This design was run with a modified .lib file in place of the original IHP SG13G2 PDK's. Gate delays, capacitances and power were changed (see the excerpt below), so these are not the results of the original IHP SG13G2. The PDK's .lef, .gds and wire RC files are unchanged.

## src/rtl/less_bist_pkg.sv

```systemverilog
// Shared types and constants for the set-less-than BIST sequencer:
// FSM states, the directed vector table and the LFSR seed/taps.
package less_bist_pkg;

    typedef enum logic [1:0] {
        IDLE,
        DRIVE,
        CHECK,
        DONE
    } bist_state_t;

    localparam int NUM_DIRECTED = 5;

    // Stored as 8-bit two's complement; a narrower WIDTH keeps the low bits.
    localparam logic [NUM_DIRECTED-1:0][7:0] DIR_A = {8'h11, 8'h03, 8'h15, 8'h0B, 8'hF4};
    localparam logic [NUM_DIRECTED-1:0][7:0] DIR_B = {8'h03, 8'h11, 8'h15, 8'hF4, 8'h0B};
    // Bit k is the expected result of vector k at WIDTH=6.
    localparam logic [NUM_DIRECTED-1:0]      DIR_EXP = 5'b01001;

    localparam logic [15:0] LFSR_SEED = 16'hACE1;
    localparam logic [15:0] LFSR_TAPS = 16'hB400;

endpackage

```

## src/rtl/less_bist_if.sv

```systemverilog
// Handshake and result bundle between the BIST sequencer and the comparator side.
interface less_bist_if #(
    parameter int WIDTH = 6
);
    logic             start;
    logic [WIDTH-1:0] cmp_result;
    logic [WIDTH-1:0] cmp_a;
    logic [WIDTH-1:0] cmp_b;
    logic             busy;
    logic             done;
    logic             pass;
    logic [7:0]       fail_count;
    logic [WIDTH-1:0] first_fail_a;
    logic [WIDTH-1:0] first_fail_b;

    modport master (
        output start, cmp_result,
        input  cmp_a, cmp_b, busy, done, pass, fail_count, first_fail_a, first_fail_b
    );

    modport slave (
        input  start, cmp_result,
        output cmp_a, cmp_b, busy, done, pass, fail_count, first_fail_a, first_fail_b
    );

endinterface

```

## src/rtl/less_bist_lfsr16.sv

```systemverilog
// 16-bit right-shifting Galois LFSR for the random vector phase.
module lfsr16
    import less_bist_pkg::*;
(
    input  logic        clock,
    input  logic        reset_n,
    input  logic        load,
    input  logic        advance,
    output logic [15:0] value
);

    always_ff @(posedge clock) begin
        if (!reset_n || load) begin
            value <= LFSR_SEED;
        end else if (advance) begin
            value <= {1'b0, value[15:1]} ^ (value[0] ? LFSR_TAPS : 16'h0000);
        end
    end

endmodule

```

## src/rtl/less_bist.sv

```systemverilog
// BIST sequencer for the set-less-than comparator: drives directed then LFSR
// vectors, checks each signed result and accumulates a mismatch summary.
module less_bist
    import less_bist_pkg::*;
#(
    parameter int WIDTH      = 6,
    parameter int NUM_RANDOM = 16
) (
    input  logic       clock,
    input  logic       reset_n,
    less_bist_if.slave bus
);

    localparam int         NVEC = NUM_DIRECTED + NUM_RANDOM;
    localparam logic [8:0] LAST = 9'(NVEC - 1);

    bist_state_t      state;
    logic [8:0]       idx;
    logic [8:0]       next_idx;
    logic [WIDTH-1:0] next_a;
    logic [WIDTH-1:0] next_b;
    logic [15:0]      lfsr_val;
    logic             lfsr_load;
    logic             lfsr_adv;
    logic             exp_less;
    logic             mismatch;
    logic             unused_lfsr;

    function automatic logic [7:0] sat_inc(input logic [7:0] v);
        return (v == 8'hFF) ? v : v + 8'd1;
    endfunction

    // Reseed on every accepted start; step once a random vector has been driven.
    assign lfsr_load = (state == IDLE) && bus.start;
    assign lfsr_adv  = (state == DRIVE) && (idx >= 9'(NUM_DIRECTED));

    lfsr16 u_lfsr (
        .clock   (clock),
        .reset_n (reset_n),
        .load    (lfsr_load),
        .advance (lfsr_adv),
        .value   (lfsr_val)
    );

    // Upper LFSR bits go unused when WIDTH < 8.
    assign unused_lfsr = ^lfsr_val;

    // Vector to present at the next DRIVE: index 0 from IDLE, k+1 from CHECK.
    always_comb begin
        next_idx = (state == CHECK) ? idx + 9'd1 : 9'd0;
        if (next_idx < 9'(NUM_DIRECTED)) begin
            next_a = DIR_A[next_idx[2:0]][WIDTH-1:0];
            next_b = DIR_B[next_idx[2:0]][WIDTH-1:0];
        end else begin
            next_a = lfsr_val[WIDTH-1:0];
            next_b = lfsr_val[2*WIDTH-1:WIDTH];
        end
    end

    assign exp_less = $signed(bus.cmp_a) < $signed(bus.cmp_b);
    assign mismatch = bus.cmp_result != {{(WIDTH-1){1'b0}}, exp_less};

    always_ff @(posedge clock) begin
        if (!reset_n) begin
            state            <= IDLE;
            idx              <= '0;
            bus.cmp_a        <= '0;
            bus.cmp_b        <= '0;
            bus.busy         <= 1'b0;
            bus.done         <= 1'b0;
            bus.pass         <= 1'b0;
            bus.fail_count   <= '0;
            bus.first_fail_a <= '0;
            bus.first_fail_b <= '0;
        end else begin
            bus.done <= 1'b0;
            case (state)
                IDLE: begin
                    if (bus.start) begin
                        state            <= DRIVE;
                        idx              <= '0;
                        bus.cmp_a        <= next_a;
                        bus.cmp_b        <= next_b;
                        bus.busy         <= 1'b1;
                        bus.pass         <= 1'b0;
                        bus.fail_count   <= '0;
                        bus.first_fail_a <= '0;
                        bus.first_fail_b <= '0;
                    end
                end
                DRIVE: state <= CHECK;
                CHECK: begin
                    if (mismatch) begin
                        bus.fail_count <= sat_inc(bus.fail_count);
                        if (bus.fail_count == 8'd0) begin
                            bus.first_fail_a <= bus.cmp_a;
                            bus.first_fail_b <= bus.cmp_b;
                        end
                    end
                    if (idx == LAST) begin
                        state    <= DONE;
                        bus.busy <= 1'b0;
                        bus.done <= 1'b1;
                        bus.pass <= (bus.fail_count == 8'd0) && !mismatch;
                    end else begin
                        state     <= DRIVE;
                        idx       <= next_idx;
                        bus.cmp_a <= next_a;
                        bus.cmp_b <= next_b;
                    end
                end
                DONE:    state <= IDLE;
                default: state <= IDLE;
            endcase
        end
    end

endmodule

```

## src/flat_wrapper.sv

```systemverilog
// flat-port wrapper written by rule: the top's interface ports become plain ports
module less_bist_flat import less_bist_pkg::*;
#(
    parameter int WIDTH      = 6,
    parameter int NUM_RANDOM = 16
)
  (clock, reset_n, bus_start, bus_cmp_result, bus_cmp_a, bus_cmp_b, bus_busy, bus_done, bus_pass, bus_fail_count, bus_first_fail_a, bus_first_fail_b);
  less_bist_if #(.WIDTH(WIDTH)) bus_i ();
  input  logic clock;
  input  logic reset_n;
  input wire logic [$bits(bus_i.start)-1:0] bus_start;
  input wire logic [$bits(bus_i.cmp_result)-1:0] bus_cmp_result;
  output wire logic [$bits(bus_i.cmp_a)-1:0] bus_cmp_a;
  output wire logic [$bits(bus_i.cmp_b)-1:0] bus_cmp_b;
  output wire logic [$bits(bus_i.busy)-1:0] bus_busy;
  output wire logic [$bits(bus_i.done)-1:0] bus_done;
  output wire logic [$bits(bus_i.pass)-1:0] bus_pass;
  output wire logic [$bits(bus_i.fail_count)-1:0] bus_fail_count;
  output wire logic [$bits(bus_i.first_fail_a)-1:0] bus_first_fail_a;
  output wire logic [$bits(bus_i.first_fail_b)-1:0] bus_first_fail_b;
  assign bus_i.start = bus_start;
  assign bus_i.cmp_result = bus_cmp_result;
  assign bus_cmp_a = bus_i.cmp_a;
  assign bus_cmp_b = bus_i.cmp_b;
  assign bus_busy = bus_i.busy;
  assign bus_done = bus_i.done;
  assign bus_pass = bus_i.pass;
  assign bus_fail_count = bus_i.fail_count;
  assign bus_first_fail_a = bus_i.first_fail_a;
  assign bus_first_fail_b = bus_i.first_fail_b;
  less_bist #(.WIDTH(WIDTH), .NUM_RANDOM(NUM_RANDOM)) u_core (.clock(clock), .reset_n(reset_n), .bus(bus_i));
endmodule
```

## config.mk

```make
export PLATFORM = ihp-sg13g2
export DESIGN_NAME = less_bist_flat
export DESIGN_NICKNAME = d
export VERILOG_FILES = /design/src/rtl/less_bist_pkg.sv /design/src/rtl/less_bist_if.sv /design/src/rtl/less_bist_lfsr16.sv /design/src/rtl/less_bist.sv /design/src/flat_wrapper.sv
export SDC_FILE = /design/constraint.sdc
export NUM_CORES = 1
export LEC_CHECK = 0
export ABC_AREA = 1
export BUFFER_PORTS_ARGS = -buffer_cell sg13g2_buf_2
export CAP_MARGIN = 10
export CORE_AREA = 18 18 168 97
export DETAILED_ROUTE_END_ITERATION = 10
export DIE_AREA = 0 0 186 115
export GPL_ROUTABILITY_DRIVEN = 0
export LIB_FILES = /design/modified/sg13g2_stdcell_typ_1p20V_25C.lib
export PLACE_DENSITY = 0.78
export RECOVER_POWER = 100
export SETUP_SLACK_MARGIN = 0.4
export SLEW_MARGIN = 20
export SYNTH_ARGS = -nofsm -noshare
export SYNTH_HDL_FRONTEND = slang
export SYNTH_HIERARCHICAL = 1
export SYNTH_SLANG_ARGS = --single-unit
```

## constraint.sdc

```tcl
create_clock -name clock -period 2.6 [get_ports clock]
set_clock_uncertainty 0.2 [all_clocks]
set_input_delay 0.26 -clock clock [delete_from_list [all_inputs] [get_ports clock]]
set_output_delay 0.26 -clock clock [all_outputs]
set_load 0.005 [all_outputs]
```

## ihp-sg13g2_excerpts/config.mk

```make
# From ihp-sg13g2/config.mk (excerpt)
# A value set with ?= is a default, which the design's own settings replace.
export DONT_USE_CELLS += \
sg13g2_lgcp_1 \
sg13g2_sighold \
sg13g2_slgcp_1 \
sg13g2_dfrbp_2
export IO_PLACER_V ?= Metal2
export IO_PLACER_H ?= Metal3
export MIN_ROUTING_LAYER    ?= Metal2
export MAX_ROUTING_LAYER    ?= Metal5
```

## ihp-sg13g2_excerpts/tech.lef

```lef
# From ihp-sg13g2/lef/sg13g2_tech.lef (excerpt)
LAYER Metal1
  TYPE ROUTING ;
  DIRECTION HORIZONTAL ;
  PITCH 0.42 ;
  WIDTH 0.16 ;
END Metal1
LAYER Metal2
  TYPE ROUTING ;
  DIRECTION VERTICAL ;
  PITCH 0.48 ;
  WIDTH 0.20 ;
END Metal2
LAYER Metal3
  TYPE ROUTING ;
  DIRECTION HORIZONTAL ;
  PITCH 0.42 ;
  WIDTH 0.20 ;
END Metal3
LAYER Metal4
  TYPE ROUTING ;
  DIRECTION VERTICAL ;
  PITCH 0.48 ;
  WIDTH 0.20 ;
END Metal4
LAYER Metal5
  TYPE ROUTING ;
  DIRECTION HORIZONTAL ;
  PITCH 0.42 ;
  WIDTH 0.20 ;
END Metal5
# From ihp-sg13g2/lef/sg13g2_stdcell.lef (excerpt)
SITE CoreSite
  CLASS CORE ;
  SIZE 0.48 BY 3.78 ;
END CoreSite
```

## ihp-sg13g2_excerpts/setRC.tcl

```tcl
# From ihp-sg13g2/setRC.tcl (excerpt)
# Resistance in kohm and capacitance in pF, per um of wire. Final timing uses extracted values instead.
set_layer_rc -layer Metal2 -resistance 2.53519E-03 -capacitance 1.69121E-04
set_layer_rc -layer Metal3 -resistance 1.54329E-03 -capacitance 1.82832E-04
set_layer_rc -layer Metal4 -resistance 6.31424E-04 -capacitance 1.66454E-04
set_layer_rc -layer Metal5 -resistance 6.84051E-04 -capacitance 8.57431E-05
set_wire_rc -signal -resistance 2.07259E-03 -capacitance 1.73072E-04
set_wire_rc -clock -resistance 2.48603E-03 -capacitance 1.44812E-04
```

## ihp-sg13g2_excerpts/modified/cells.lib

```liberty
/* Modified .lib (not the original IHP SG13G2 values) */
/* Excerpt of the modified library that the flow read. It holds, for a selection of cell families,
   the type with the most total area after synthesis of the first run. Some cells of the worst setup
   path after layout of the first run are included. Delay tables are given for some arcs of that
   path, cut to the rows and columns near its slews and loads. Where several tables fit an arc's
   edges, the slowest sets its delay; tables that set no delay on this path are left out. Further
   tables are examples, with their first few index points only. Other cells, attributes and tables
   are omitted. */
/* /design/modified/sg13g2_stdcell_typ_1p20V_25C.lib (modified) */
library (sg13g2_stdcell_typ_1p20V_25C) {
  delay_model : table_lookup;
  capacitive_load_unit (1,pf);
  leakage_power_unit : "1pW";
  time_unit : "1ns";
  voltage_unit : "1V";
  nom_voltage : 1.2;
  power_lut_template (POWER_7x7ds1) {
    variable_1 : input_transition_time;
    variable_2 : total_output_net_capacitance;
  }
  lu_table_template (TIMING_DELAY_7x7ds1) {
    variable_1 : input_net_transition;
    variable_2 : total_output_net_capacitance;
  }
  power_lut_template (passive_POWER_7x1ds1) {
    variable_1 : input_transition_time;
  }
  cell (sg13g2_a21oi_1) {
    area : 9.072;
    cell_leakage_power : 65.2519;
    pin (Y) {
      direction : "output";
      function : "!((A1*A2)+B1)";
      timing () {
        related_pin : "A1";
        timing_sense : negative_unate;
        timing_type : combinational;
        cell_rise (TIMING_DELAY_7x7ds1) {
          index_1 ("0.0186, 0.0966");
          index_2 ("0.001, 0.0234, 0.039");
          values ( \
            "0.068958, 0.262693, 0.395042", \
            "0.106792, 0.310408, 0.44338" \
          );
        }
      }
    }
    pin (A1) {
      direction : "input";
      capacitance : 0.00226044;
      rise_capacitance : 0.00223944;
      fall_capacitance : 0.00228144;
    }
    pin (A2) {
      direction : "input";
      capacitance : 0.00228712;
      rise_capacitance : 0.00232187;
      fall_capacitance : 0.00225237;
    }
    pin (B1) {
      direction : "input";
      capacitance : 0.00215872;
      rise_capacitance : 0.0022116;
      fall_capacitance : 0.00210584;
    }
  }
  cell (sg13g2_and2_1) {
    area : 9.072;
    cell_leakage_power : 57.7962;
    pin (X) {
      direction : "output";
      function : "(A*B)";
      timing () {
        related_pin : "A";
        timing_sense : positive_unate;
        timing_type : combinational;
        cell_rise (TIMING_DELAY_7x7ds1) {
          index_1 ("0.0186, 0.0966, 0.174");
          index_2 ("0.001, 0.0234");
          values ( \
            "0.102761, 0.209377", \
            "0.152655, 0.26078", \
            "0.185397, 0.294802" \
          );
        }
      }
    }
    pin (A) {
      direction : "input";
      capacitance : 0.00195777;
      rise_capacitance : 0.00195916;
      fall_capacitance : 0.00195637;
    }
    pin (B) {
      direction : "input";
      capacitance : 0.00195281;
      rise_capacitance : 0.00199391;
      fall_capacitance : 0.00191171;
    }
  }
  cell (sg13g2_buf_1) {
    area : 7.2576;
    pin (X) {
      direction : "output";
      function : "A";
      timing () {
        related_pin : "A";
        timing_sense : positive_unate;
        timing_type : combinational;
        cell_fall (TIMING_DELAY_7x7ds1) {
          index_1 ("0.0966, 0.174, 0.3294");
          index_2 ("0.0234, 0.039, 0.0648, 0.108");
          values ( \
            "0.224575, 0.279794, 0.37055, 0.522214", \
            "0.258273, 0.313665, 0.404662, 0.556264", \
            "0.307451, 0.362692, 0.45379, 0.605443" \
          );
        }
      }
    }
    pin (A) {
      direction : "input";
      capacitance : 0.00221812;
      rise_capacitance : 0.00224688;
      fall_capacitance : 0.00218937;
    }
  }
  cell (sg13g2_buf_8) {
    area : 23.5872;
    cell_leakage_power : 443.322;
    pin (X) {
      direction : "output";
      function : "A";
    }
    pin (A) {
      direction : "input";
      capacitance : 0.00839446;
      rise_capacitance : 0.00853467;
      fall_capacitance : 0.00825427;
    }
  }
  cell (sg13g2_dfrbpq_1) {
    area : 48.9888;
    cell_leakage_power : 234.837;
    pin (Q) {
      direction : "output";
      function : "IQ";
      timing () {
        related_pin : "CLK";
        timing_sense : non_unate;
        timing_type : rising_edge;
        cell_rise (TIMING_DELAY_7x7ds1) {
          index_1 ("0.0186, 0.0966");
          index_2 ("0.001, 0.0234");
          values ( \
            "0.204769, 0.290238", \
            "0.253987, 0.34021" \
          );
        }
      }
    }
    pin (CLK) {
      direction : "input";
      capacitance : 0.00246502;
      rise_capacitance : 0.00264272;
      fall_capacitance : 0.00225769;
      internal_power () {
        rise_power (passive_POWER_7x1ds1) {
          index_1 ("0.0186, 0.0966");
          values ( \
            "0.00927931, 0.00895482" \
          );
        }
      }
    }
    pin (D) {
      direction : "input";
      capacitance : 0.00126346;
      rise_capacitance : 0.00125448;
      fall_capacitance : 0.00127245;
    }
    pin (RESET_B) {
      direction : "input";
      capacitance : 0.00452713;
      rise_capacitance : 0.00453597;
      fall_capacitance : 0.00451976;
    }
    ff (IQ,IQN) {
      clear : "RESET_B'";
      clocked_on : "CLK";
      next_state : "D";
    }
  }
  cell (sg13g2_inv_1) {
    area : 5.4432;
    cell_leakage_power : 34.6518;
    pin (Y) {
      direction : "output";
      function : "!(A)";
      timing () {
        related_pin : "A";
        timing_sense : negative_unate;
        timing_type : combinational;
        cell_fall (TIMING_DELAY_7x7ds1) {
          index_1 ("0.0186, 0.0966, 0.174");
          index_2 ("0.001, 0.0234, 0.039, 0.0648");
          values ( \
            "0.0188896, 0.0685408, 0.101278, 0.15535", \
            "0.0377, 0.111957, 0.147708, 0.202977", \
            "0.0478865, 0.1443, 0.186363, 0.246865" \
          );
        }
      }
      internal_power () {
        related_pin : "A";
        rise_power (POWER_7x7ds1) {
          index_1 ("0.0186, 0.0966, 0.174");
          index_2 ("0.001, 0.0234, 0.039");
          values ( \
            "0.00162466, 0.00208921, 0.00208282", \
            "0.00162417, 0.00183061, 0.00191264", \
            "0.0018205, 0.00177101, 0.00182056" \
          );
        }
      }
    }
    pin (A) {
      direction : "input";
      capacitance : 0.0026954;
      rise_capacitance : 0.00274405;
      fall_capacitance : 0.00264677;
    }
  }
  cell (sg13g2_nand2_1) {
    area : 7.2576;
    cell_leakage_power : 73.121;
    pin (Y) {
      direction : "output";
      function : "!(A*B)";
      timing () {
        related_pin : "B";
        timing_sense : negative_unate;
        timing_type : combinational;
        cell_rise (TIMING_DELAY_7x7ds1) {
          index_1 ("0.174, 0.3294");
          index_2 ("0.001, 0.0234, 0.039");
          values ( \
            "0.0751692, 0.191634, 0.247896", \
            "0.0958192, 0.25348, 0.323763" \
          );
        }
      }
      internal_power () {
        related_pin : "B";
        rise_power (POWER_7x7ds1) {
          index_1 ("0.0186, 0.0966, 0.174");
          index_2 ("0.001, 0.0234, 0.039");
          values ( \
            "0.00174552, 0.00187754, 0.00185545", \
            "0.00160901, 0.00175573, 0.00176038", \
            "0.00171311, 0.00170054, 0.00173375" \
          );
        }
      }
    }
    pin (A) {
      direction : "input";
      capacitance : 0.0023376;
      rise_capacitance : 0.00237139;
      fall_capacitance : 0.00230382;
    }
    pin (B) {
      direction : "input";
      capacitance : 0.00241228;
      rise_capacitance : 0.00250778;
      fall_capacitance : 0.00231676;
    }
  }
  cell (sg13g2_nand2b_1) {
    area : 9.072;
    pin (Y) {
      direction : "output";
      function : "!(!A_N*B)";
      timing () {
        related_pin : "A_N";
        timing_sense : positive_unate;
        timing_type : combinational;
        cell_rise (TIMING_DELAY_7x7ds1) {
          index_1 ("0.0966, 0.174");
          index_2 ("0.001, 0.0234");
          values ( \
            "0.0974029, 0.172693", \
            "0.121381, 0.19736" \
          );
        }
      }
    }
    pin (A_N) {
      direction : "input";
      capacitance : 0.00181617;
      rise_capacitance : 0.0018404;
      fall_capacitance : 0.00179193;
    }
    pin (B) {
      direction : "input";
      capacitance : 0.00245055;
      rise_capacitance : 0.00254641;
      fall_capacitance : 0.0023547;
    }
  }
  cell (sg13g2_nor2_1) {
    area : 7.2576;
    cell_leakage_power : 67.168;
    pin (Y) {
      direction : "output";
      function : "!(A+B)";
      timing () {
        related_pin : "B";
        timing_sense : negative_unate;
        timing_type : combinational;
        cell_rise (TIMING_DELAY_7x7ds1) {
          index_1 ("0.174, 0.3294");
          index_2 ("0.001, 0.0234");
          values ( \
            "0.0925832, 0.309748", \
            "0.114673, 0.386274" \
          );
        }
      }
    }
    pin (A) {
      direction : "input";
      capacitance : 0.00325353;
      rise_capacitance : 0.00322303;
      fall_capacitance : 0.00328402;
    }
    pin (B) {
      direction : "input";
      capacitance : 0.00312339;
      rise_capacitance : 0.00320226;
      fall_capacitance : 0.00304451;
    }
  }
  cell (sg13g2_o21ai_1) {
    area : 9.072;
    cell_leakage_power : 75.984;
    pin (Y) {
      direction : "output";
      function : "!((A1+A2)*B1)";
      timing () {
        related_pin : "B1";
        timing_sense : negative_unate;
        timing_type : combinational;
        when : "(!A1 * A2)";
        cell_fall (TIMING_DELAY_7x7ds1) {
          index_1 ("0.0186, 0.0966, 0.174");
          index_2 ("0.001, 0.0234, 0.039");
          values ( \
            "0.0341964, 0.140472, 0.212447", \
            "0.0574769, 0.184694, 0.257752", \
            "0.0698393, 0.222497, 0.300512" \
          );
        }
      }
    }
    pin (A1) {
      direction : "input";
      capacitance : 0.00313554;
      rise_capacitance : 0.00322169;
      fall_capacitance : 0.0030494;
    }
    pin (A2) {
      direction : "input";
      capacitance : 0.00310676;
      rise_capacitance : 0.00328061;
      fall_capacitance : 0.0029329;
    }
    pin (B1) {
      direction : "input";
      capacitance : 0.00298496;
      rise_capacitance : 0.00306865;
      fall_capacitance : 0.00290127;
    }
  }
  cell (sg13g2_or2_1) {
    area : 9.072;
    cell_leakage_power : 93.0649;
    pin (X) {
      direction : "output";
      function : "(A+B)";
      timing () {
        related_pin : "A";
        timing_sense : positive_unate;
        timing_type : combinational;
        cell_rise (TIMING_DELAY_7x7ds1) {
          index_1 ("0.0186, 0.0966");
          index_2 ("0.001, 0.0234, 0.039");
          values ( \
            "0.052421, 0.113777, 0.15417", \
            "0.0869833, 0.148826, 0.189268" \
          );
        }
      }
    }
    pin (A) {
      direction : "input";
      capacitance : 0.00195031;
      rise_capacitance : 0.00194285;
      fall_capacitance : 0.00195777;
    }
    pin (B) {
      direction : "input";
      capacitance : 0.00181472;
      rise_capacitance : 0.00185568;
      fall_capacitance : 0.00177376;
    }
  }
  cell (sg13g2_tiehi) {
    area : 7.2576;
    cell_leakage_power : 42.9689;
    pin (L_HI) {
      direction : "output";
      function : "1";
    }
  }
  cell (sg13g2_xor2_1) {
    area : 14.5152;
    cell_leakage_power : 160.791;
    pin (X) {
      direction : "output";
      function : "(A^B)";
      timing () {
        related_pin : "A";
        timing_sense : non_unate;
        timing_type : combinational;
        cell_rise (TIMING_DELAY_7x7ds1) {
          index_1 ("0.0186, 0.0966");
          index_2 ("0.001, 0.0234");
          values ( \
            "0.0675351, 0.219267", \
            "0.100441, 0.257332" \
          );
        }
      }
    }
    pin (A) {
      direction : "input";
      capacitance : 0.00488348;
      rise_capacitance : 0.0049416;
      fall_capacitance : 0.00482535;
    }
    pin (B) {
      direction : "input";
      capacitance : 0.00436527;
      rise_capacitance : 0.00443425;
      fall_capacitance : 0.00429628;
    }
  }
}
```

# results with the modified .lib
Word-level counts from Yosys, hierarchy flattened
Memories as Yosys holds them, arrays and structs flattened.
Cells that the tools add are included.
{"block": "word_totals", "regBits": 62, "rom_bits": 128, "in_bits": 9, "out_inout_bits": 35, "wordCells": 82, "n_memories": 2}
{"memory": "(name not given)", "words": 8, "width": 8, "read_ports": 1, "rd_ports_with_merged_regs": 0, "write_ports": 0, "line": "less_bist.sv:52", "rtl": "next_a = DIR_A[next_idx[2:0]][WIDTH-1:0];"}
{"memory": "(name not given)", "words": 8, "width": 8, "read_ports": 1, "rd_ports_with_merged_regs": 0, "write_ports": 0, "line": "less_bist.sv:53", "rtl": "next_b = DIR_B[next_idx[2:0]][WIDTH-1:0];"}
{"block": "classes", "add_sub_neg": 2, "magnitude_cmp": 4, "eq_ne": 12, "n_mux": 36, "bitwise": 1, "reduce_logical": 14}
{"op": "$mux 6", "n": 13}
{"op": "$pmux 6 s2", "n": 4}
{"op": "$mux 9", "n": 3}
{"op": "$mux 8", "n": 3}
{"op": "$pmux 9 s2", "n": 1}
{"op": "$mux 16", "n": 1}
{"op": "$pmux 8 s2", "n": 1}
{"op": "$xor 15x16->16", "n": 1}
{"op": "$ne 2x2->1 const B", "n": 5}
{"op": "$add 9x1->9 const B", "n": 1}
{"op": "$eq 9x5->1 const B", "n": 1}
{"op": "$ge 9x3->1 const B", "n": 1}
{"op": "$lt 9x3->1 const B", "n": 1}
{"op": "$add 8x1->8 const B", "n": 1}
{"op": "$eq 8x8->1 const B", "n": 1}
{"op": "$logic_not 8->1", "n": 1}
{"op": "$pmux 2 s4", "n": 1}
{"op": "$reduce_and 4->1", "n": 2}
{"op": "$lt 6x6->1", "n": 1}
{"op": "$ne 6x1->1", "n": 1}
{"op": "$reduce_and 3->1", "n": 2}
{"op": "$mux 1", "n": 5}
{"op": "$eq 2x2->1 const B", "n": 2}
{"op": "$lt 3x4->1 const B", "n": 1}
{"op": "10 further kinds", "n": 15}

Logic depth before layout (Yosys ltp)
Gate-level depths: netlist of the first run.
{"block": "logic_depth", "word_depth": 7, "depth_mapped": 18, "ltp_nobuf": 18}

Hierarchy
The synthesis of the first run kept the hierarchy.
{"module": "less_bist", "instances": 1, "cells_per_inst": 392, "area_each_um2": 5051.3, "seq_area_each_um2": 2253.5}
{"module": "lfsr16", "instances": 1, "cells_per_inst": 93, "area_each_um2": 1482.4, "seq_area_each_um2": 783.8}

Least setup slack after synthesis of the first run
Ideal clock, no wire load.
{"block": "synth_path", "kind": "register to register", "from": "register u_core.idx[1]", "to": "register u_core/bus.cmp_a[1] (netlist name)", "setup_time_ns": 0.150, "t_arrival_ns": 1.585, "required_time_ns": 2.250, "path_slack_ns": 0.665, "stages_incl_launch_ff": 17, "n_path_buf": 2, "synth_period_minus_slack_ns": 1.935, "cell_sequence": "dfrbpq_1 buf_8 nand3_1 nor2_2 nand3_1 inv_1 nand3_1 nand2_2 nand2_2 nand2_2 nand3_1 buf_4 nand2b_2 nand3_1 nand2_1 nand2_1 inv_1"}
{"block": "synth_via", "elab_chain_len": 7, "word_cells_on_any_way": 12, "classes_between": "add/sub (1); order compare (1); eq/ne (2); mux (6); reduce/logical (1); memory (1)"}
{"element": "start, declared", "line": "less_bist.sv:18", "rtl": "logic [8:0] idx;"}
{"element": "start signal, assigned", "line": "less_bist.sv:107", "rtl": "idx <= next_idx;"}
{"element": "parallel branches: the longest is 7 deep, another holds $add 9x1->9"}
Parallel ways; which one is timed is not known. The select of a mux whose other input is x is not followed.
A chain may end at the register's enable or synchronous reset.

Final worst setup path of the first run
{"block": "layout_path", "from": "register u_core.state[1]", "to": "register u_core/bus.cmp_a[0] (netlist name)"}
{"block": "layout_via", "elab_chain_len": 7, "word_cells_on_any_way": 14, "classes_between": "order compare (1); eq/ne (3); mux (6); reduce/logical (3); memory (1)"}
{"element": "start, declared", "line": "less_bist.sv:17", "rtl": "bist_state_t state;"}
{"element": "start signal, assigned", "line": "less_bist.sv:65", "rtl": "state <= IDLE;"}
{"element": "start signal, assigned", "line": "less_bist.sv:80", "rtl": "state <= DRIVE;"}
{"element": "start signal, assigned", "line": "less_bist.sv:91", "rtl": "DRIVE: state <= CHECK;"}
{"element": "parallel branches: the longest is 7 deep, another holds $lt 9x3->1"}
Parallel ways; which one is timed is not known. The select of a mux whose other input is x is not followed.

The excerpt's cells in the synthesized netlist of the first run
{"cell_type": "dfrbpq_1", "n": 62, "area_um2": 3037.3}
{"cell_type": "nand2_1", "n": 135, "area_um2": 979.8}
{"cell_type": "inv_1", "n": 88, "area_um2": 479.0}
{"cell_type": "o21ai_1", "n": 35, "area_um2": 317.5}
{"cell_type": "nand2b_1", "n": 30, "area_um2": 272.2}
{"cell_type": "buf_8", "n": 6, "area_um2": 141.5}
{"cell_type": "a21oi_1", "n": 15, "area_um2": 136.1}
{"cell_type": "nor2_1", "n": 10, "area_um2": 72.6}
{"cell_type": "buf_1", "n": 6, "area_um2": 43.5}
{"cell_type": "xor2_1", "n": 2, "area_um2": 29.0}
{"cell_type": "tiehi", "n": 2, "area_um2": 14.5}
{"cell_type": "and2_1", "n": 1, "area_um2": 9.1}
{"cell_type": "or2_1", "n": 1, "area_um2": 9.1}
{"cell_type": "types not in the excerpt (17)", "n": 92, "area_um2": 992.5}
{"cell_type": "all cells", "n": 485, "area_um2": 6533.7}

Slew, load and delay along the final worst setup path of the first run
Extracted parasitics: loads include the wires, and delays are computed at the effective capacitance, not at the whole load.
{"block": "layout_path_start", "kind": "register to register", "launch_clk_at_ns": 0.4895}
{"cell_type": "dfrbpq_1", "arc": "CLK to Q", "edges": "rise to rise", "input_wire_delay_ns": 0.0000, "in_slew_ns": 0.0487, "fanout": 3, "load_pF": 0.0106, "arc_delay_ns": 0.2603}
{"cell_type": "nand2_1", "arc": "B to Y", "edges": "rise to fall", "input_wire_delay_ns": 0.0001, "in_slew_ns": 0.0683, "fanout": 5, "load_pF": 0.0277, "arc_delay_ns": 0.1929}
{"cell_type": "nor2_1", "arc": "B to Y", "edges": "fall to rise", "input_wire_delay_ns": 0.0002, "in_slew_ns": 0.1873, "fanout": 3, "load_pF": 0.0157, "arc_delay_ns": 0.2402}
{"cell_type": "nand4_1", "arc": "D to Y", "edges": "rise to fall", "input_wire_delay_ns": 0.0001, "in_slew_ns": 0.2192, "fanout": 3, "load_pF": 0.0141, "arc_delay_ns": 0.2801}
{"cell_type": "nand2_1", "arc": "A to Y", "edges": "fall to rise", "input_wire_delay_ns": 0.0002, "in_slew_ns": 0.2215, "fanout": 5, "load_pF": 0.0189, "arc_delay_ns": 0.1764}
{"cell_type": "inv_1", "arc": "A to Y", "edges": "rise to fall", "input_wire_delay_ns": 0.0003, "in_slew_ns": 0.1474, "fanout": 6, "load_pF": 0.0252, "arc_delay_ns": 0.1375}
{"cell_type": "buf_1", "arc": "A to X", "edges": "fall to fall", "input_wire_delay_ns": 0.0002, "in_slew_ns": 0.0994, "fanout": 8, "load_pF": 0.0406, "arc_delay_ns": 0.2854}
{"cell_type": "nand2_1", "arc": "B to Y", "edges": "fall to rise", "input_wire_delay_ns": 0.0010, "in_slew_ns": 0.2066, "fanout": 3, "load_pF": 0.0164, "arc_delay_ns": 0.1652}
{"cell_type": "nand2b_1", "arc": "A_N to Y", "edges": "rise to rise", "input_wire_delay_ns": 0.0003, "in_slew_ns": 0.1291, "fanout": 1, "load_pF": 0.0092, "arc_delay_ns": 0.1352}
{"cell_type": "o21ai_1", "arc": "B1 to Y", "edges": "rise to fall", "input_wire_delay_ns": 0.0002, "in_slew_ns": 0.0625, "fanout": 1, "load_pF": 0.0032, "arc_delay_ns": 0.0590}
{"cell_type": "nand2_1", "arc": "A to Y", "edges": "fall to rise", "input_wire_delay_ns": 0.0000, "in_slew_ns": 0.0586, "fanout": 1, "load_pF": 0.0032, "arc_delay_ns": 0.0467}
{"cell_type": "inv_1", "arc": "A to Y", "edges": "rise to fall", "input_wire_delay_ns": 0.0000, "in_slew_ns": 0.0592, "fanout": 1, "load_pF": 0.0027, "arc_delay_ns": 0.0335}
{"block": "layout_capture", "t_arrival_ns": 2.5047, "required_time_ns": 2.7546, "path_slack_ns": 0.2500}

# results with the modified .lib
==> metrics.csv, run 1 <==
metric,value,unit
status,"complete, but fails checks",
failed_checks,fanout limit,
synthTopCellsByArea,"dfrbpq_1 (46%), nand2_1 (15%), inv_1 (7.3%)",
final_nets,653,
dieArea,21390,um^2
maxCapViolCount,0,
hpwl,9211,um
n_antenna_cell,0,
synth_cell_types,30,
avgSynthCellArea,13.47,um^2
wl_metal3,5835,um
port_buffers,43,
hold_slack,32.41,ps
crit_arrival,2500,ps
crit_required,2750,ps
drt_iter0_drc,270,
wire_per_inst,20.11,um
crit_path_start_kind,flop,
die_height,115,um
syn_inst,485,
synth_top_area_share,46.49,%
routed-wl-metal4,543,um
area_growth,27.38,%
grt_start_max_net_pins,17,
drv_slew,0,
dr.pass1.iters,4,
final-seq-area,3045,um^2
cts.htree.levels,4,
clock_latency,490,ps
synthFlopType,dfrbpq_1,
path_max_fanout,8,
place_ws,238.4,ps
grt_util_all_layers,8.415,%
tritoncts,done,
synth.cell_area,6534,um^2
grt_first_pass_wirelength,19880,um
clock_path_buffers,2,
drv_fanout,1,
overflow,0,
yosys-top-cells-count,"nand2_1 (135), inv_1 (88), dfrbpq_1 (62)",
wl_metal2,6552,um
nWellTaps,0,
setup_violations,0,
vias,3453,
ir_drop,5275,uV
fill_cells,543,
min_period_over_period,90.39,%
hold_viol,0,
grt_pass1_vias,3336,
worst_pin_slew,283.7,ps
ys_seq_elements,62,
utilization,73.51,%
ys_seq_area_share,46.49,%
period_needed,2350,ps
powerDensity,292.0,nW/um^2
num_rows,20,
cts_root_buffer,buf_8,
fin_tns_setup,0,ps
clock_sinks,62,
start_util,57.71,%
hold_class,in -> reg,
finalWirelength,12950,um
multi_input_area,2713,um^2
p_leak,165.9,nW
rsz0062_at_grt,true,
ios,44,
yosys_warnings,5,
drc,0,
synthMostInstantiatedCell,nand2_1,
cp-end-kind,flop,
postRouteAntennaNets,0,
crit_type,reg -> reg,
core_area,11320,um^2
cts_made_buffers,17,
fmax,425.5,MHz
path_clk_slew,50,ps
drive_gt1_share,11.18,%
die_x,186,um
slew_headroom,88.69,%
synth_top_area_cell,dfrbpq_1,
finalWorstSetupSlack,250.0,ps
viasPerCell,5.362,
antenna_found_initial,0,
==> report_power, final <==
| part | switching (mW) | total, mW | internal (mW) |
|---|---|---|---|
| clock network | 0.335 | 1.16 | 0.821 |
| registers | 0.0163 | 1.11 | 1.09 |
| logic | 0.103 | 0.164 | 0.0611 |
| total | 0.454 | 2.43 | 1.98 |
==> through the flow <==
stage	instance area, um^2	std cells	power [mW]
2_1_floorplan	6969	545	1.226
3_3_place_gp	7263	597	1.263
3_5_place_dp	7263	597	1.268
4_1_cts	8221	633	2.432
5_1_grt	8323	644	2.512
6_report	8323	644	2.430
==> flip-flops by register name, indices dropped and copies added, names as in the netlist, 2 cells and up <==
| signal | flops |
|---|---|
| u_core/bus.first_fail_b | 6 |
| u_core/bus.first_fail_a | 6 |
| u_core/idx | 9 |
| u_core/bus.fail_count | 8 |
| u_core/bus.cmp_b | 6 |
| u_core/state | 2 |
| u_core/u_lfsr/value | 16 |
| u_core/bus.cmp_a | 6 |
==> area by class of cell <==
cell class | instances | share of cell area (%)
Timing Repair Buffer | 98 | 9.963
Clock buffer | 19 | 9.222
Multi-Input combinational cell | 311 | 32.59
Sequential cell | 62 | 36.58
Tie cell | 62 | 5.407
Inverter | 92 | 6.235
==> logic make-up (layout without fill, tap and decap cells) <==
logic type,Yosys count,after routing,share of synthesized area (%)
compound gates,58,58,8.525
other cells,2,62,0.2222
xor+xnor,2,2,0.4443
buf+inv,110,209,12.47
flops,62,62,46.49
simple gates,251,251,31.85
==> critical path: stages (launching register included) <==
cell and delay, ps:
dfrbpq_1 260, nand2_1 190, nor2_1 240, nand4_1 280, nand2_1 180, inv_1 140, buf_1 290, nand2_1 170
nand2b_1 140, o21ai_1 60, nand2_1 50, inv_1 30
==> cell usage in the layout (no fill, tap or decap) <==
master,count
nor3_1,1
or2_1,1
nand3_1,47
nor2_2,2
nand2_1,128
nand2b_2,5
nor2b_2,1
o21ai_1,35
dfrbpq_2,4
nand2_2,14
buf_8,4
nand3b_1,2
a21oi_1,15
inv_8,1
dfrbpq_1,58
nor4_1,3
a21o_1,6
buf_2,20
inv_1,88
nand4_1,6
inv_2,3
nor2_1,9
buf_1,73
xor2_1,2
a221oi_1,1
a21o_2,1
dlygate4sd3_1,4
nand2b_1,30
tiehi,62
buf_16,16
and2_1,1
nor4_2,1
==> repair_timing <==
item                                    4_1_cts  5_1_grt
hold endpoints to repair                      2        0
pin swaps                                     3       13
setup buffers                                13       11
hold buffers                                  4        0
endpoints found under the setup margin       16       46
gates resized for setup                       8       36
==> path summary, 6_finish.rpt <==
path | from | end | slack (ps) | depth (start not counted)
setup reg to reg | u_core/state[1] | u_core/bus.cmp_a[0] | 250 | 11
hold reg to reg | u_core/bus.first_fail_b[2] | u_core/bus.first_fail_b[2] | 210 | 2
setup / recovery | u_core/state[1] | u_core/bus.cmp_a[0] | 250 | 11
hold / removal | bus_cmp_result[4] | u_core/bus.pass | 30 | 6
==> layer usage <==
layer   vias to the layer above  part of all wire, %  track usage, %
Metal5                        -                 0.17               0
Metal1                     1809                    -               -
Metal3                      123                   45           14.08
Metal2                     1516                   51           20.33
Metal4                        5                  4.2         0.04400
No activity file was read; power rests on OpenSTA's default activity.
==> run 2: changes to the inputs <==
--- a/config.mk
+++ b/config.mk
@@ -13,9 +13,8 @@
 export DIE_AREA = 0 0 186 115
 export GPL_ROUTABILITY_DRIVEN = 0
 export LIB_FILES = /design/modified/sg13g2_stdcell_typ_1p20V_25C.lib
-export PLACE_DENSITY = 0.78
+export PLACE_DENSITY = 0.86
 export RECOVER_POWER = 100
-export SETUP_SLACK_MARGIN = 0.4
 export SLEW_MARGIN = 20
 export SYNTH_ARGS = -nofsm -noshare
 export SYNTH_HDL_FRONTEND = slang
# results with the modified .lib
==> metrics.csv, run 2 (synthesis gave the netlist of run 1 again) <==
metric,value,unit
drc,0,
hpwl,9511,um
worst_pin_slew,334.4,ps
grt_pass1_vias,3350,
ir_drop,7345,uV
finalWirelength,12520,um
final_nets,629,
period_needed,2355,ps
fill_cells,561,
multi_input_area,2664,um^2
wire_per_inst,20.19,um
path_max_fanout,8,
crit_path_start_kind,flop,
hold_path.startpoint,bus_start,
clock_path_buffers,2,
dr.pass1.iters,4,
utilization,70.82,%
reg2reg_from,u_core/idx[0],
drive_gt1_share,7.097,%
nWellTaps,0,
rsz0062_at_grt,false,
cts_root_buffer,buf_8,
port_buffers,43,
ios,44,
regMostFlops,u_core/u_lfsr/value,
hold_class,in -> reg,
drv_fanout,1,
p_int,1.963,mW
setup_violations,0,
top_usage_layer,Metal2,
pwr-share-comb,5.9,%
area_growth,22.72,%
grt_use_metal2,19.34,%
vias,3294,
wl_metal2,5959,um
crit_arrival,2500,ps
slew_headroom,86.66,%
core_area,11320,um^2
hold_viol,0,
grt_util_all_layers,8.358,%
grtUsagemetal4,0,%
crit_type,reg -> reg,
maxCapViolCount,0,
hold_slack,70.37,ps
swShare,18.35,%
final-seq-area,3037,um^2
postRouteAntennaNets,0,
start_util,57.71,%
largest_reg_flops,16,
startpoint,u_core/idx[0],
power.switching,441.2,uW
n_antenna_cell,0,
status,"complete, but fails checks",
antenna_found_initial,0,
wl_metal3,5993,um
top_regs,"u_core/u_lfsr/value x16, u_core/idx x9, u_core/bus.fail_count x8",
cts_made_buffers,17,
clkPwrFrac,47.9,%
powerDensity,299.9,nW/um^2
fin_tns_setup,0,ps
layout_commonest_cell,nand2_1,
grt_start_max_net_pins,17,
clock_latency,490,ps
failed_checks,fanout limit,
overflow,0,
grt_util_metal3,14.65,%
grt_first_pass_wirelength,20200,um
num_rows,20,
viasPerCell,5.313,
drt_iter0_drc,213,
min_period_over_period,90.58,%
fin_cells,620,
fmax,424.6,MHz
dp_cells,595,
die_height,115,um
path_clk_slew,50,ps
pwr-share-seq,46.2,%
cts.htree.levels,4,
cp-end-kind,flop,
drv_slew,0,
p_leak,175.5,nW
tritoncts,done,
final_cell_mix,"nand2_1 (136), inv_1 (90), dfrbpq_1 (62), tiehi (62), buf_1 (60)",
die_x,186,um
dieArea,21390,um^2
clock_sinks,62,
routed-wl-metal4,563,um
crit_required,2750,ps
-- run 2: per-layer routing --
layer	share of wire, %	vias to the layer above
Metal3	48	118
Metal2	48	1422
Metal1	-	1754
Metal5	0	-
Metal4	4.5	0
-- run 2: final cells by class --
cell class	count	area share (%)
Tie cell	62	5.612
Clock buffer	19	9.572
Multi-Input combinational cell	311	33.22
Inverter	92	6.427
Timing Repair Buffer	74	7.287
Sequential cell	62	37.88
-- run 2: path summary, 6_finish.rpt --
check / to / slack (ps) / depth (start not counted)
worst max-delay path: u_core/bus.cmp_b[0] / 240 / 12
worst min-delay path: u_core/state[0] / 70 / 4
worst max register to register: u_core/bus.cmp_b[0] / 240 / 12
worst min register to register: u_core/u_lfsr/value[15] / 210 / 2
-- run 2: repair_timing --
item                                    4_1_cts  5_1_grt
endpoints found under the setup margin        0        7
hold buffers                                  3        0
gates resized for setup                       0        1
hold endpoints to repair                      5        0
setup buffers                                 0        3
-- run 2: power groups by stage --
stage / sequential, mW / combinational [mW] / clock (mW)
after floorplan: 1.12 / 0.105 / 0
after global placement: 1.13 / 0.136 / 0
after detailed placement: 1.13 / 0.139 / 0
after CTS: 1.11 / 0.143 / 1.17
after global routing: 1.11 / 0.163 / 1.21
final: 1.11 / 0.142 / 1.15
-- run 2: critical path: stages, from the launching register on --
cell      delay (ps)
dfrbpq_1         350
nand3_1          250
nor2_2           120
nand3_1          160
inv_1             50
nand3_1          140
nand3_1          120
nor2b_1          270
nand4_1          280
nand2_1          120
nand2_1           80
nand2_1           50
inv_1             30
-- run 2: stage by stage --
step	power, mW	setup slack [ps]	instance area [um^2]
5_1_grt	2.486	45.52	8018
4_1_cts	2.422	113.8	8065
3_5_place_dp	1.266	184.4	7249
6_report	2.404	244.9	8018
3_3_place_gp	1.262	409.5	7249
2_1_floorplan	1.226	664.8	6969
==> run 3: changes to the inputs <==
--- a/config.mk
+++ b/config.mk
@@ -8,12 +8,12 @@
 export ABC_AREA = 1
 export BUFFER_PORTS_ARGS = -buffer_cell sg13g2_buf_2
 export CAP_MARGIN = 10
-export CORE_AREA = 18 18 168 97
+export CORE_AREA = 18 18 181 103
 export DETAILED_ROUTE_END_ITERATION = 10
-export DIE_AREA = 0 0 186 115
+export DIE_AREA = 0 0 199 121
 export GPL_ROUTABILITY_DRIVEN = 0
 export LIB_FILES = /design/modified/sg13g2_stdcell_typ_1p20V_25C.lib
-export PLACE_DENSITY = 0.86
+export PLACE_DENSITY = 0.76
 export RECOVER_POWER = 100
 export SLEW_MARGIN = 20
 export SYNTH_ARGS = -nofsm -noshare
# results with the modified .lib
==> metrics.csv, run 3 (synthesis gave the netlist of run 1 again) <==
metric,value,unit
n_antenna_cell,0,
cp_slowest_cell,buf_1,
crit_type,reg -> reg,
clock_latency,490,ps
fmax,425.0,MHz
path_max_fanout,8,
nWellTaps,0,
grt_first_pass_wirelength,19940,um
place_ws,243.3,ps
drv_fanout,1,
crit_family,buffers and inverters,
cp_cell_sequence,nand2_1 > inv_1 > buf_1 > buf_1 > nand3_1 > nand3_1 > buf_1 > nand2_1 > o21ai_1 > nand2_1 > inv_1,
final_nets,628,
cp_num_buf_inv,5,
crit_arrival,2500,ps
dr.pass1.iters,4,
layout_commonest_cell,nand2_1,
slew_headroom,84.92,%
grt_start_max_net_pins,17,
worst_pin_slew,378.2,ps
status,"complete, but fails checks",
max_stage_delay,330,ps
wl_metal2,5812,um
port_buffers,43,
maxCapViolCount,0,
dp_cells,595,
fill_cells,773,
hold_class,in -> reg,
wire_per_inst,19.59,um
routed-wl-metal4,462,um
wl_metal3,5851,um
grt_pass1_vias,3352,
hold_slack,43.12,ps
cp-end-kind,flop,
drv_slew,0,
setup_violations,0,
power,2.407,mW
cts.htree.levels,4,
powerDensity,300.9,nW/um^2
path_clk_slew,50,ps
finalWorstSetupSlack,247.1,ps
cts_made_buffers,17,
vias,3228,
drt_iter0_drc,196,
clock_sinks,62,
hpwl,9519,um
viasPerCell,5.215,
largest_reg_flops,16,
postRouteAntennaNets,0,
grt_util_all_layers,7.300,%
die_height,121,um
drc,0,
crit_required,2750,ps
fin_cells,619,
hold_viol,0,
drive_gt1_share,7.270,%
die_x,199,um
top_regs,"u_core/u_lfsr/value x16, u_core/idx x9, u_core/bus.fail_count x8",
crit_path_start_kind,flop,
tritoncts,done,
min_period_over_period,90.50,%
rsz0062_at_grt,false,
period_needed,2353,ps
regMostFlops,u_core/u_lfsr/value,
antenna_found_initial,0,
cts_root_buffer,buf_8,
ir_drop,5089,uV
p_leak,274.1,nW
final_cell_mix,"nand2_1 (136), inv_1 (91), tiehi (62)",
finalWirelength,12130,um
dieArea,24080,um^2
overflow,0,
failed_checks,fanout limit,
start_util,48.28,%
fin_tns_setup,0,ps
area_growth,22.44,%
num_rows,22,
clock_path_buffers,2,
core_area,13530,um^2
ios,44,
[run 3: worst register-to-register path, delay by kind of cell (launching register included)]
kind / cells / stage delay [ps]
compound gates: 1 / 60
buf+inv: 5 / 1070
simple gates: 5 / 630
flops: 1 / 270
[run 3: through the flow]
stage / util [%] / area, um^2
6_report: 59.12 / 8000
5_1_grt: 59.12 / 8000
2_1_floorplan: - / 6969
3_3_place_gp: 53.57 / 7249
4_1_cts: 59.60 / 8065
3_5_place_dp: 53.57 / 7249
[run 3: metal layers]
metal	up-vias	track usage [%]	share of wire [%]
Metal5	-	0	0
Metal4	0	0.2692	3.8
Metal3	87	12.78	48
Metal2	1393	16.63	48
Metal1	1748	-	-
[run 3: path summary, 6_finish.rpt]
check                        startpoint                         end  slack, ps  cells past startpoint
min reg2reg  u_core/bus.first_fail_b[3]  u_core/bus.first_fail_b[3]        210                      2
max                     u_core/state[1]    u_core/bus.fail_count[5]        250                     11
max reg2reg             u_core/state[1]    u_core/bus.fail_count[5]        250                     11
min                           bus_start             u_core/state[0]         40                      4
[run 3: layout make-up]
type	count	area, um^2	area share (%)
inverter	92	502.6	6.283
tie	62	450.0	5.625
sequential	62	3039	37.99
timing repair buffer	73	577.0	7.213
multi-input combinational	311	2664	33.30
clock buffer	19	767.5	9.594
[run 3: what timing repair did]
action	in CTS	in global routing
setup endpoints to repair	0	12
hold endpoints to repair	10	0
gates resized for setup	0	4
hold buffers	3	0
setup buffers	0	2
[run 3: power breakdown]
part	internal, mW	switching [mW]
combinational	0.0497	0.0903
clock	0.821	0.335
sequential	1.09	0.0179
